<file path="config.mk">
export PLATFORM = asap7
export DESIGN_NAME = tdm_demux_4ch
export DESIGN_NICKNAME = d
export VERILOG_FILES = /design/src/rtl/tdm_pkg.sv /design/src/rtl/demux_1x4.sv /design/src/rtl/tdm_demux_4ch.sv
export SDC_FILE = /design/constraint.sdc
export NUM_CORES = 1
export LEC_CHECK = 0
export ABC_CLOCK_PERIOD_IN_PS = 230
export BUFFER_PORTS_ARGS = -buffer_cell BUFx2_ASAP7_75t_R
export CORE_ASPECT_RATIO = 1.25
export CORE_MARGIN = 1
export CORE_UTILIZATION = 54
export CORNER = BC
export DETAILED_ROUTE_END_ITERATION = 6
export GPL_TIMING_DRIVEN = 0
export PLACE_DENSITY_LB_ADDON = 0.15
export SYNTH_ARGS = -nofsm -noshare
export SYNTH_HDL_FRONTEND = slang
export SYNTH_HIERARCHICAL = 1
export SYNTH_MINIMUM_KEEP_SIZE = 0
export SYNTH_SLANG_ARGS = --single-unit
export TNS_END_PERCENT = 20
</file>
<file path="constraint.sdc">
# times in ps, capacitances in fF
create_clock -name clk -period 230 [get_ports clk]
set_input_delay 69 -clock clk [delete_from_list [all_inputs] [get_ports clk]]
set_output_delay 69 -clock clk [all_outputs]
set_load 1 [all_outputs]
</file>
<file path="src/rtl/tdm_pkg.sv">
// Shared types and sizes for the 4-channel TDM demultiplexer.
package tdm_pkg;

    localparam int unsigned NUM_CH = 4;
    localparam int unsigned SLOT_W = 2;

    typedef enum logic {
        HUNT = 1'b0,
        LOCK = 1'b1
    } state_t;

endpackage : tdm_pkg

</file>
<file path="src/rtl/demux_1x4.sv">
// Combinational 1:4 enable steering, built as a 2:1 tree matching the transmit-side mux.
module demux_1x4
    import tdm_pkg::*;
(
    input  logic [SLOT_W-1:0] slot,
    input  logic              en,
    output logic [NUM_CH-1:0] ch_en_c
);

    logic lo_en;
    logic hi_en;

    // First stage splits on the slot MSB, second stage on the LSB.
    always_comb begin
        lo_en      = en & ~slot[1];
        hi_en      = en &  slot[1];
        ch_en_c[0] = lo_en & ~slot[0];
        ch_en_c[1] = lo_en &  slot[0];
        ch_en_c[2] = hi_en & ~slot[0];
        ch_en_c[3] = hi_en &  slot[0];
    end

endmodule : demux_1x4

</file>
<file path="src/rtl/tdm_demux_4ch.sv">
// Four-channel TDM receive demultiplexer with slot tracking, frame lock and framing-error detection.
module tdm_demux_4ch
    import tdm_pkg::*;
#(
    parameter int unsigned WIDTH = 8
) (
    input  logic             clk,
    input  logic             rst_n,
    input  logic [WIDTH-1:0] din,
    input  logic             din_valid,
    input  logic             frame_sync,
    output logic [WIDTH-1:0] d0,
    output logic [WIDTH-1:0] d1,
    output logic [WIDTH-1:0] d2,
    output logic [WIDTH-1:0] d3,
    output logic [3:0]       ch_valid,
    output logic             frame_valid,
    output logic             locked,
    output logic             sync_err
);

    state_t            state_q;
    state_t            state_d;
    logic [SLOT_W-1:0] slot_q;
    logic [SLOT_W-1:0] slot_d;
    logic              cap_en;
    logic [SLOT_W-1:0] cap_slot;
    logic              err_d;
    logic              fv_d;
    logic [NUM_CH-1:0] ch_en_c;
    logic [WIDTH-1:0]  d_q [NUM_CH];

    always_ff @(posedge clk or negedge rst_n) begin
        if (!rst_n) begin
            state_q <= HUNT;
            slot_q  <= '0;
        end else begin
            state_q <= state_d;
            slot_q  <= slot_d;
        end
    end

    // Next state and slot; only valid words move the frame position.
    always_comb begin
        state_d = state_q;
        slot_d  = slot_q;
        if (din_valid) begin
            case (state_q)
                HUNT: begin
                    if (frame_sync) begin
                        state_d = LOCK;
                        slot_d  = SLOT_W'(1);
                    end
                end
                LOCK: begin
                    if (frame_sync) begin
                        slot_d = SLOT_W'(1);
                    end else if (slot_q == '0) begin
                        state_d = HUNT;
                        slot_d  = '0;
                    end else begin
                        slot_d = slot_q + SLOT_W'(1);
                    end
                end
                default: begin
                    state_d = HUNT;
                    slot_d  = '0;
                end
            endcase
        end
    end

    // Capture request and pulse values for the word presented this cycle.
    always_comb begin
        cap_en   = 1'b0;
        cap_slot = slot_q;
        err_d    = 1'b0;
        fv_d     = 1'b0;
        if (din_valid) begin
            case (state_q)
                HUNT: begin
                    if (frame_sync) begin
                        cap_en   = 1'b1;
                        cap_slot = '0;
                    end
                end
                LOCK: begin
                    if (frame_sync) begin
                        cap_en   = 1'b1;
                        cap_slot = '0;
                        err_d    = (slot_q != '0);
                    end else if (slot_q == '0) begin
                        err_d = 1'b1;
                    end else begin
                        cap_en = 1'b1;
                        fv_d   = (slot_q == SLOT_W'(3));
                    end
                end
                default: ;
            endcase
        end
    end

    demux_1x4 u_demux (
        .slot    (cap_slot),
        .en      (cap_en),
        .ch_en_c (ch_en_c)
    );

    always_ff @(posedge clk or negedge rst_n) begin
        if (!rst_n) begin
            for (int i = 0; i < int'(NUM_CH); i++) d_q[i] <= '0;
            ch_valid    <= '0;
            frame_valid <= 1'b0;
            locked      <= 1'b0;
            sync_err    <= 1'b0;
        end else begin
            for (int i = 0; i < int'(NUM_CH); i++) begin
                if (ch_en_c[i]) d_q[i] <= din;
            end
            ch_valid    <= ch_en_c;
            frame_valid <= fv_d;
            locked      <= (state_d == LOCK);
            sync_err    <= err_d;
        end
    end

    assign d0 = d_q[0];
    assign d1 = d_q[1];
    assign d2 = d_q[2];
    assign d3 = d_q[3];

endmodule : tdm_demux_4ch

</file>
<file path="asap7_excerpts/config.mk">
# Excerpt of asap7/config.mk
# The design's config.mk overrides what is set with ?=.
export DONT_USE_CELLS          = *x1p*_ASAP7* *xp*_ASAP7*
export DONT_USE_CELLS          += SDF* ICG*
export MIN_ROUTING_LAYER       ?= M2
export MIN_CLK_ROUTING_LAYER   ?= M4
export MAX_ROUTING_LAYER       ?= M7
</file>
<file path="asap7_excerpts/tech.lef">
# Excerpt of asap7/lef/asap7_tech_1x_201209.lef
LAYER M1
  TYPE ROUTING ;
  DIRECTION VERTICAL ;
  PITCH 0.036 ;
  WIDTH 0.018 ;
END M1
LAYER M2
  TYPE ROUTING ;
  DIRECTION HORIZONTAL ;
  WIDTH 0.018 ;
  PITCH 0.045 0.036 ;
END M2
LAYER M3
  TYPE ROUTING ;
  DIRECTION VERTICAL ;
  PITCH 0.036 ;
  WIDTH 0.018 ;
END M3
LAYER M4
  TYPE ROUTING ;
  DIRECTION HORIZONTAL ;
  PITCH 0.048 ;
  WIDTH 0.024 ;
END M4
LAYER M5
  TYPE ROUTING ;
  DIRECTION VERTICAL ;
  PITCH 0.048 ;
  WIDTH 0.024 ;
END M5
LAYER M6
  TYPE ROUTING ;
  DIRECTION HORIZONTAL ;
  PITCH 0.064 ;
  WIDTH 0.032 ;
END M6
LAYER M7
  TYPE ROUTING ;
  DIRECTION VERTICAL ;
  PITCH 0.064 ;
  WIDTH 0.032 ;
  TYPE ROUTING ;
  DIRECTION VERTICAL ;
END M7
# Excerpt of asap7/lef/asap7sc7p5t_28_R_1x_220121a.lef
SITE asap7sc7p5t
  CLASS CORE ;
  SIZE 0.054 BY 0.270 ;
END asap7sc7p5t
</file>
<file path="asap7_excerpts/setRC.tcl">
# Excerpt of asap7/setRC.tcl
# kohm/um and fF/um, for estimates until the routed wires are extracted.
set_layer_rc -layer M2 -resistance 4.62311E-02 -capacitance 1.84542E-01
set_layer_rc -layer M3 -resistance 3.63251E-02 -capacitance 1.53955E-01
set_layer_rc -layer M4 -resistance 2.03083E-02 -capacitance 1.89434E-01
set_layer_rc -layer M5 -resistance 1.93005E-02 -capacitance 1.71593E-01
set_layer_rc -layer M6 -resistance 1.18619E-02 -capacitance 1.76146E-01
set_layer_rc -layer M7 -resistance 1.25311E-02 -capacitance 1.47030E-01
set_wire_rc -signal -resistance 3.23151E-02 -capacitance 1.73323E-01
set_wire_rc -clock -resistance 5.13971E-02 -capacitance 1.44549E-01
</file>
<file path="asap7_excerpts/cells.lib">
/* Parts of the Liberty data used for synthesis and timing (excerpt, values as in the source). It
   holds, for a selection of cell families, the type with the most total area after synthesis of the
   first run. It also covers part of the worst setup path after synthesis of the first run. Delay
   tables are given for some arcs of that path, cut to the rows and columns near its slews and
   loads. Units and nominal conditions, the same in each file, are given once. Everything else is
   left out. */
/* asap7/lib/NLDM/asap7sc7p5t_AO_RVT_FF_nldm_211120.lib.gz */
library (asap7sc7p5t_AO_RVT_FF_nldm_211120) {
  delay_model : table_lookup;
  capacitive_load_unit (1,ff);
  leakage_power_unit : "1pW";
  time_unit : "1ps";
  voltage_unit : "1V";
  nom_temperature : 0;
  nom_voltage : 0.77;
  operating_conditions (PVT_0P77V_0C) {
    process : 1;
    temperature : 0;
    voltage : 0.77;
  }
  cell (AO21x1_ASAP7_75t_R) {
    area : 0.08748;
    leakage_power () {
      value : 82.0151;
    }
    pin (Y) {
      direction : output;
      function : "(A1 * A2) + (B)";
      max_capacitance : 46.08;
    }
    pin (A1) {
      direction : input;
      capacitance : 0.620008;
    }
    pin (A2) {
      direction : input;
      capacitance : 0.634173;
    }
    pin (B) {
      direction : input;
      capacitance : 0.634463;
    }
  }
}
/* asap7/lib/NLDM/asap7sc7p5t_INVBUF_RVT_FF_nldm_220122.lib.gz */
library (asap7sc7p5t_INVBUF_RVT_FF_nldm_211120) {
  lu_table_template (delay_template_7x7_x1) {
    variable_1 : input_net_transition;
    variable_2 : total_output_net_capacitance;
  }
  cell (BUFx4f_ASAP7_75t_R) {
    area : 0.11664;
    pin (Y) {
      direction : output;
      function : "A";
      max_capacitance : 184.32;
      timing () {
        related_pin : "A";
        timing_sense : positive_unate;
        timing_type : combinational;
        cell_rise (delay_template_7x7_x1) {
          index_1 ("5, 10, 20, 40");
          index_2 ("2.88, 5.76, 11.52, 23.04");
          values ( \
            "12.3425, 14.6753, 18.7598, 26.5801", \
            "13.8758, 16.171, 20.2855, 28.1012", \
            "16.5135, 18.815, 22.9114, 30.6994", \
            "20.0382, 22.4149, 26.6022, 34.4183" \
          );
        }
      }
    }
    pin (A) {
      direction : input;
      capacitance : 1.08995;
    }
  }
  cell (INVx1_ASAP7_75t_R) {
    area : 0.04374;
    leakage_power () {
      value : 32.6162;
    }
    pin (Y) {
      direction : output;
      function : "!A";
      max_capacitance : 46.08;
    }
    pin (A) {
      direction : input;
      capacitance : 0.683716;
    }
  }
}
/* asap7/lib/NLDM/asap7sc7p5t_OA_RVT_FF_nldm_211120.lib.gz */
library (asap7sc7p5t_OA_RVT_FF_nldm_211120) {
  lu_table_template (delay_template_7x7_x1) {
    variable_1 : input_net_transition;
    variable_2 : total_output_net_capacitance;
  }
  cell (OA21x2_ASAP7_75t_R) {
    area : 0.10206;
    leakage_power () {
      value : 118.393;
    }
    pin (Y) {
      direction : output;
      function : "(A1 * B) + (A2 * B)";
      max_capacitance : 92.16;
      timing () {
        related_pin : "A1";
        timing_sense : positive_unate;
        timing_type : combinational;
        cell_rise (delay_template_7x7_x1) {
          index_1 ("10, 20");
          index_2 ("1.44, 2.88");
          values ( \
            "17.2546, 19.8084", \
            "20.0816, 22.6091" \
          );
        }
      }
      timing () {
        related_pin : "A2";
        timing_sense : positive_unate;
        timing_type : combinational;
        cell_rise (delay_template_7x7_x1) {
          index_1 ("5, 10");
          index_2 ("1.44, 2.88");
          values ( \
            "15.2143, 17.7537", \
            "16.5926, 19.1316" \
          );
        }
      }
    }
    pin (A1) {
      direction : input;
      capacitance : 0.618357;
    }
    pin (A2) {
      direction : input;
      capacitance : 0.64849;
    }
    pin (B) {
      direction : input;
      capacitance : 0.636321;
    }
  }
}
/* asap7/lib/NLDM/asap7sc7p5t_SIMPLE_RVT_FF_nldm_211120.lib.gz */
library (asap7sc7p5t_SIMPLE_RVT_FF_nldm_250407) {
  lu_table_template (delay_template_7x7) {
    variable_1 : input_net_transition;
    variable_2 : total_output_net_capacitance;
  }
  cell (AND2x2_ASAP7_75t_R) {
    area : 0.08748;
    pin (Y) {
      direction : output;
      function : "(A * B)";
      max_capacitance : 92.16;
      timing () {
        related_pin : "B";
        timing_sense : positive_unate;
        timing_type : combinational;
        cell_rise (delay_template_7x7) {
          index_1 ("20, 40");
          index_2 ("1.44, 2.88");
          values ( \
            "18.674, 21.1732", \
            "22.2, 24.7497" \
          );
        }
      }
    }
    pin (A) {
      direction : input;
      capacitance : 0.565527;
    }
    pin (B) {
      direction : input;
      capacitance : 0.577011;
    }
  }
  cell (NAND2x2_ASAP7_75t_R) {
    area : 0.1458;
    pin (Y) {
      direction : output;
      function : "(!A) + (!B)";
      max_capacitance : 92.16;
      timing () {
        related_pin : "A";
        timing_sense : negative_unate;
        timing_type : combinational;
        cell_rise (delay_template_7x7) {
          index_1 ("40, 80, 160");
          index_2 ("1.44, 2.88");
          values ( \
            "16.3774, 19.5022", \
            "22.4811, 26.5498", \
            "31.7285, 37.1278" \
          );
        }
      }
    }
    pin (A) {
      direction : input;
      capacitance : 2.09909;
    }
    pin (B) {
      direction : input;
      capacitance : 2.22176;
    }
  }
  cell (NOR2x1_ASAP7_75t_R) {
    area : 0.08748;
    cell_leakage_power : 45.8729;
    leakage_power () {
      value : 45.8729;
    }
    pin (Y) {
      direction : output;
      function : "(!A * !B)";
      max_capacitance : 46.08;
    }
    pin (A) {
      direction : input;
      capacitance : 1.08944;
    }
    pin (B) {
      direction : input;
      capacitance : 1.10419;
    }
  }
}
/* asap7/lib/NLDM/asap7sc7p5t_SEQ_RVT_FF_nldm_220123.lib */
library (asap7sc7p5t_SEQ_RVT_FF_nldm_220123) {
  lu_table_template (delay_template_7x7) {
    variable_1 : input_net_transition;
    variable_2 : total_output_net_capacitance;
  }
  cell (DFFASRHQNx1_ASAP7_75t_R) {
    area : 0.37908;
    leakage_power () {
      value : 190.671;
    }
    pin (QN) {
      direction : output;
      function : "IQN";
      max_capacitance : 46.08;
      timing () {
        related_pin : "CLK";
        timing_sense : non_unate;
        timing_type : rising_edge;
        cell_fall (delay_template_7x7) {
          index_1 ("5, 10, 20");
          index_2 ("2.88, 5.76, 11.52");
          values ( \
            "46.7566, 56.3899, 71.9257", \
            "48.2945, 57.9249, 73.4601", \
            "51.0991, 60.73, 76.2625" \
          );
        }
      }
    }
    pin (CLK) {
      direction : input;
      capacitance : 0.503152;
    }
    pin (D) {
      direction : input;
      capacitance : 0.623429;
    }
    pin (RESETN) {
      direction : input;
      capacitance : 0.802909;
    }
    pin (SETN) {
      direction : input;
      capacitance : 1.16446;
    }
    ff (IQN,IQNN) {
      clear : "!SETN";
      clocked_on : "CLK";
      next_state : "!D";
      preset : "!RESETN";
    }
  }
}
</file>
# Word-level counts from Yosys, hierarchy flattened
# Cells that the tools add are included.
# op_classes
eq_ne,2
muxes,19
n_addsub,1
reduce_logical,3
bitwise_logic,9
# ops
operator,count
1-bit 2-to-1 mux,12
2-bit 2-to-1 mux,5
1-bit AND,6
2-bit case mux with 2 select lines,1
1-bit NOT,3
"2-bit by 1-bit adder with 2-bit output, second input constant",1
"2-bit equality test, second input constant",1
2-bit logical NOT,1
"2-bit != test, second input constant",1
1-bit case mux with 2 select lines,1
2-bit AND reduction,1
2-bit nonzero test,1
# word_totals
output_inout_bits,39
regBits,41
elab_cells,43

# Depth between registers and ports, before layout
# Gate-level depths: netlist of the first run.
# depth
word_depth,7
mapped_depth,9
ltp_nobuf,6

# Cells and area by module
# The synthesis of the first run kept the hierarchy.
# modules_own_cells
mod,area_each_um2,instances,cells_each
tdm_demux_4ch,26.302,1,178
demux_1x4,0.510,1,6

# Worst setup path before layout of the first run
# OpenSTA, ideal clock, no wires.
# synth_path
path_kind,register -> register
from,register slot_q[1]
to,register d_q (netlist bit d0[2])
synth_period_minus_slack_ps,200.9
n_path_buf,2
t_arrival_ps,186.3
required_time_ps,215.4
stages_incl_launch_ff,8
slack_ps,29.1
setup_time_ps,14.6
cell_sequence,DFFASRHQNx1 -> NAND2x2 -> AND2x2 -> OA21x2 -> AND3x2 -> BUFx4f -> BUFx4f -> OA21x2
# synth_between
elab_chain_cells,7
# synth_lines
item,line_no,text
from (decl),tdm_demux_4ch.sv:24,logic [SLOT_W-1:0] slot_q;
from (signal assigned),tdm_demux_4ch.sv:39,slot_q <= slot_d;
2-bit logical NOT,tdm_demux_4ch.sv:92,end else if (slot_q == '0) begin
1-bit 2-to-1 mux,tdm_demux_4ch.sv:92,
1-bit 2-to-1 mux,tdm_demux_4ch.sv:88,if (frame_sync) begin
1-bit case mux with 2 select lines,tdm_demux_4ch.sv:80,case (state_q)
1-bit 2-to-1 mux,tdm_demux_4ch.sv:79,if (din_valid) begin
named net cap_en,tdm_demux_4ch.sv:26,logic cap_en;
1-bit AND,demux_1x4.sv:15,lo_en = en & ~slot[1];
1-bit AND,demux_1x4.sv:17,ch_en_c[0] = lo_en & ~slot[0];
named net ch_en_c[0],tdm_demux_4ch.sv:30,logic [NUM_CH-1:0] ch_en_c;
"to (signal, indexed assignment)",tdm_demux_4ch.sv:119,if (ch_en_c[i]) d_q[i] <= din;
to (decl),tdm_demux_4ch.sv:31,logic [WIDTH-1:0] d_q [NUM_CH];
# The timed path passes the listed nets, and every way through them passes these cells.
# A chain may end at the register's enable or synchronous reset.

# Worst setup path after layout of the first run
# layout_path
from,register slot_q[1]
to,register d_q (netlist bit d0[4])
# Same word-level chain as after synthesis.

# Use of the excerpt's cells after synthesis of the first run
# synth_cell_usage
cell_type,count,area_um2
DFFASRHQNx1,41,15.542
NOR2x1,31,2.712
AO21x1,28,2.449
INVx1,44,1.925
OA21x2,6,0.612
BUFx4f,5,0.583
AND2x2,2,0.175
NAND2x2,1,0.146
other types (13),26,2.668
total,184,26.813

# Cell delays on the worst setup path before layout of the first run
# OpenSTA, ideal clock, no wires.
# synth_path_start
path_kind,register -> register
launch_clock_arrival_ps,0.0
# synth_arcs
cell_type,pins,edge_in_out,input_slew_ps,load_fF,arc_delay_ps
DFFASRHQNx1,CLK to QN,rise to fall,0.0,6.14,55.9
NAND2x2,A to Y,fall to rise,42.2,2.83,19.8
AND2x2,B to Y,rise to rise,21.7,0.65,17.6
OA21x2,A2 to Y,rise to rise,6.5,2.61,17.7
AND3x2,A to Y,rise to rise,12.1,1.71,22.2
BUFx4f,A to Y,rise to rise,11.2,7.66,17.8
BUFx4f,A to Y,rise to rise,14.6,7.11,18.3
OA21x2,A1 to Y,rise to rise,13.9,0.62,16.9
# synth_capture
t_arrival_ps,186.3
required_time_ps,215.4
slack_ps,29.1

==> out/metrics.csv, run 1 <==
metric;value;unit
status;completed;
worstReg2RegStart;slot_q[1];
ir_drop;5.19;mV
max_slew_margin;54.9;%
seq_area_frac_synth;58.0;%
startpoint;slot_q[1];
clock_skew;2.75;ps
routabilityCongestion;0.524;
dieHeight;9.88;um
start_util;56.6;%
p_total;1.18;mW
rrSetupSlack;14;ps
worstSetupPathType;reg -> reg;
nFillCells;272;
cts.path.max_buffers;2;
reg2reg_depth;7;
fp.dieArea;82.0;um2
dr.pass1.iters;3;
postCtsSetupRepairBufs;0;
num_vias;1732;
layout-drive-gt1-share;30.6;%
post-route-period-util;93.7;%
track_usage;7.32;%
cts-root-buf;BUFx2;
seq_area;15.5;um2
antenna_cells;0;
crit_required;256;ps
synthesis.area;26.8;um2
critical_path.top_delay_family;flip-flops;
synth_most_common_cell;INVx1;
synth_commonest_cells;INVx1, DFFASRHQNx1, NOR2x1, AO21x1, OA21x2;
htreeDepth;2;
place_ws;2.98;ps
slowest_stage;DFFASRHQNx1;
crit_chain;NAND2x2 -> AND2x2 -> OA21x2 -> AND3x2 -> BUFx4f -> BUFx4f -> OA21x2;
critPathMaxFanout;10;
yosys_warnings;33;
rsz0062_at_grt;false;
crit_path_end_kind;register;
grt_pass1_vias;1707;
wl;455;um
io_buffers;50;
dieWidth;8.30;um
holdPathEnd;d3[7];
cts_made_buffers;5;
area_delta_synth_final;28.5;%
final-max-slew-violation-count;0;
setup_slack;14.4;ps
cts_tree;built;
max-cap-violations;0;
drtIter0Drc;24;
hold_start;din[7];
hpwlAfterDp;347;um
setup_viol_count_final;0;
core;47.4;um2
via_per_inst;5.14;
clk_pin_slew;25;ps
worst_pin_slew;144;ps
startpoint_type;register;
ys_seq_elements;41;
worstPathArrival;242;ps
grt_pass1_wl;760;um
yosysTopAreaCell;DFFASRHQNx1;
fin_crit;216;ps
synthArstFlopShare;100;%
avgSynthCellArea;0.146;um2
synth_top_cell_area_share;58.0;%
pin_count;51;
postCtsHoldBufs;0;
cts_sinks;41;
grt_max_degree;42;
fmax;4640;MHz
yosysUniqueCellTypes;21;
clk_latency;38;ps
syn-instance-count;184;
hold_depth;2;
hold_viol_final;0;
cts-resized-gates;0;
timing.rr.end;d0[4];
power.leakage;14.8;nW
multi_input_area;7.96;um2
synth.area.top_cells;DFFASRHQNx1, NOR2x1, AO21x1, INVx1, OA21x2;
wl_per_cell;1.35;um
grt-ovfl-total;0;
layout.nets;293;
fin_setup_tns;0;ps
cp_num_buf_inv;2;
rows;28;
critPathMaxStageDelay;64;ps
ant_nets;0;
hp-class;in -> reg;
p_per_area;34200;nW/um2
synth_ff_type;DFFASRHQNx1;
drc;0;
flip-flops by register name, indices dropped and copies added (netlist names):
register     flops
ch_valid         4
d1               8
slot_q           2
d0               8
frame_valid      1
locked           1
d2               8
sync_err         1
d3               8
worst reg2reg max path, delay by kind of cell, from the launching register on:
family	cells	stage delay, ps
compound gates	2	37
simple gates	3	64
buf+inv	2	39
flops	1	64
layer usage:
layer / routed length (um) / vias up / track usage, %
M6: 0 / 0 / 0
M4: 48 / 36 / 3.17
M3: 211 / 100 / 13.5
M5: 30 / 0 / 3.90
M7: 0 / - / 0
M2: 164 / 904 / 15.8
M1: - / 692 / -
through the flow:
step	utilization [%]	hold WS (ps)	instances	instance area, um2
after detailed placement	71.5	49.1	330	33.8
final	72.8	42.2	337	34.5
after global routing	72.8	40.3	337	34.5
after CTS	72.8	42.3	337	34.5
after global placement	71.5	48.8	330	33.8
after floorplan	-	49.9	224	28.6
cells by family (layout without fill, tap and decap cells):
group	after synthesis	in the layout	share of synthesized area, %
other cells	1	41	0.163
flops	41	41	58.0
simple gates	48	48	16.3
compound gates	37	37	12.7
xor+xnor	1	1	0.653
buf+inv	56	113	12.2
placed cells by master, fill, tap and decap left out:
cell / instances
AND3x1: 1
BUFx8: 1
AND2x2: 2
BUFx4f: 5
NOR2x1: 31
OR2x2: 1
OR3x2: 1
BUFx6f: 4
INVx2: 3
INVx1: 44
OR4x1: 1
NAND2x1: 5
NAND2x2: 1
TIEHIx1: 41
AOI21x1: 2
AO21x1: 28
AND4x2: 1
BUFx2: 56
DFFASRHQNx1: 41
OA211x2: 1
XNOR2x1: 1
AND3x2: 4
OA21x2: 6
how the worst max path moves through the flow:
stage / end / slack, ps / cells past startpoint
after global placement: d0[4] / 5 / 8
after floorplan: d0[2] / 29 / 7
final: d0[4] / 14 / 7
after detailed placement: d0[6] / 3 / 8
after global routing: d3[2] / 10 / 7
after CTS: d0[6] / 16 / 7
report_power, final:
group / switching, mW / internal, mW
combinational: 0.231 / 0.292
sequential: 0.0878 / 0.433
clock: 0.0808 / 0.0545
layout make-up:
| cell class | count | area share (%) |
|---|---|---|
| Sequential cell | 41 | 45.1 |
| Multi-Input combinational cell | 86 | 23.1 |
| Timing Repair Buffer | 50 | 10.6 |
| Inverter | 47 | 6.09 |
| Tie cell | 41 | 5.21 |
| Tap cell | 56 | 4.74 |
| Buffer | 9 | 3.39 |
| Clock buffer | 7 | 1.78 |
No activity file was read; power rests on OpenSTA's default activity.
==> run 2: changes to the inputs <==
Settings changed: ABC_AREA set to 1.
==> out/metrics.csv, run 2 <==
metric;value;unit
cts_tree;built;
rsz0062_at_grt;false;
placement.cell_area;35.1;um2
io_buffers;49;
hpwlAfterDp;358;um
crit_path_end_kind;register;
hold_viol_final;0;
fmax;4950;MHz
clk_latency;39;ps
pin_count;51;
worstReg2RegStart;slot_q[0];
syn-instance-count;192;
startpoint_type;register;
yosysUniqueCellTypes;18;
cts-root-buf;BUFx2;
drc;0;
status;completed;
stdcell_count;346;
dieWidth;8.45;um
reg2reg_depth;10;
core;50.3;um2
synthArstFlopShare;100;%
synth_most_common_cell;INVx1;
dpl.cell_count;339;
start_util;55.9;%
postCtsHoldBufs;0;
postCtsSetupRepairBufs;0;
grt_pass1_wl;781;um
synthesis.area;28.1;um2
post-route-period-util;87.8;%
grt-ovfl-total;0;
final_cell_mix;BUFx2, INVx1, NOR2x1, DFFASRHQNx1, TIEHIx1;
seq_area_frac_synth;55.3;%
worstSetupPathType;reg -> reg;
drtIter0Drc;15;
timing.rr.end;d2[7];
hp-class;in -> reg;
crit_required;257;ps
cts.path.max_buffers;2;
htreeDepth;2;
wl_per_cell;1.37;um
synth_ff_type;DFFASRHQNx1;
p_total;1.11;mW
cts_made_buffers;5;
rrSetupSlack;28;ps
multi_input_area;8.94;um2
synth_commonest_cells;INVx1, DFFASRHQNx1, NOR2x1, AO21x1, BUFx6f;
fin_setup_tns;0;ps
area_delta_synth_final;27.3;%
synth_top_cell_area_share;55.3;%
rows;29;
max_slew_margin;59.7;%
layout-drive-gt1-share;27.1;%
dr.pass1.iters;3;
clk_pin_slew;28;ps
ant_nets;0;
yosys_warnings;33;
grt_pass1_vias;1730;
dieHeight;10.1;um
p_per_area;30900;nW/um2
final_common_cell;BUFx2;
antenna_cells;0;
worst_pin_slew;129;ps
cts_sinks;41;
grt_max_degree;42;
synth.area.top_cells;DFFASRHQNx1, NOR2x1, AO21x1, INVx1, BUFx6f;
max-cap-violations;0;
setup_viol_count_final;0;
seq_area;15.5;um2
layout.nets;300;
critPathMaxFanout;10;
clock_skew;3.17;ps
ys_seq_elements;41;
hold_depth;2;
holdWs;41.2;ps
hold_start;din[0];
wl;473;um
worstPathArrival;229;ps
holdPathEnd;d3[0];
design_area;35.8;um2
via_per_inst;5.11;
fin_crit;202;ps
num_vias;1768;
final-max-slew-violation-count;0;
cts-resized-gates;0;
power.leakage;16.1;nW
routabilityCongestion;0.521;
nFillCells;269;
yosysTopAreaCell;DFFASRHQNx1;
track_usage;7.52;%
avgSynthCellArea;0.146;um2
ir_drop;5.68;mV
fp.dieArea;85.1;um2
## run 2: changes by cell type after synthesis, moves of 3 or more
cell,previous run,this run
BUFx4f,5,2
NOR2x1,31,41
OA21x2,6,0
NAND2x2,1,4
AO21x1,28,31
AND3x2,4,0
OAI21x1,0,3
BUFx6f,4,9
## run 2: through the flow
stage	utilization (%)	setup WS, ps
detailed placement	69.8	-2.22
CTS	71.1	28.1
global placement	69.8	-1.01
finish	71.1	28.1
floorplan	-	11.3
global route	71.1	18.6
## run 2: critical path, cell delays in order (launching register included)
cell	delay [ps]
DFFASRHQNx1	45
BUFx4f	19
NAND2x2	12
NOR2x2	10
NOR2x1	14
NAND2x1	18
NOR2x1	14
BUFx6f	18
BUFx6f	17
NOR2x1	8
AO21x1	12
## run 2: final cells by class
type | count | share of cell area, %
repair buffers | 49 | 9.98
clock buffers | 6 | 1.67
multi-input cells | 94 | 25.0
tie cells | 41 | 5.01
well taps | 58 | 4.73
plain buffers | 11 | 4.32
inverters | 45 | 5.70
flip-flops and latches | 41 | 43.4
clock inverters | 1 | 0.204
## run 2: kinds of logic after synthesis
family,after synthesis,synth area share [%]
flip-flops,41,55.3
AND/OR/NAND/NOR,56,19.3
other,1,0.156
AO/OA/AOI/OAI,38,12.5
buffers and inverters,56,12.8
## run 2: worst max path at each step
stage / cells past startpoint / slack, ps / endpoint / from
floorplan: 10 / 11 / d3[1] / din_valid
global placement: 10 / -1 / d2[7] / frame_sync
detailed placement: 10 / -2 / d3[1] / frame_sync
CTS: 10 / 28 / d2[7] / slot_q[0]
global route: 10 / 19 / d2[7] / slot_q[0]
finish: 10 / 28 / d2[7] / slot_q[0]
## run 2: report_power, final
group / total [mW] / internal [mW] / switching [mW] / leakage [nW]
combinational: 0.462 / 0.255 / 0.207 / 10.8
clock: 0.147 / 0.0613 / 0.0858 / 0.495
sequential: 0.498 / 0.415 / 0.0837 / 4.73
## run 2: metal layers
layer / share of wire [%] / track usage [%] / routed length [um] / vias to the layer above
M7: 0 / 0 / 0 / -
M6: 0 / 0 / 0 / 0
M5: 4.7 / 3.13 / 22 / 0
M4: 12 / 3.81 / 56 / 29
M3: 49 / 14.8 / 233 / 107
M2: 34 / 15.4 / 161 / 924
M1: - / - / - / 708
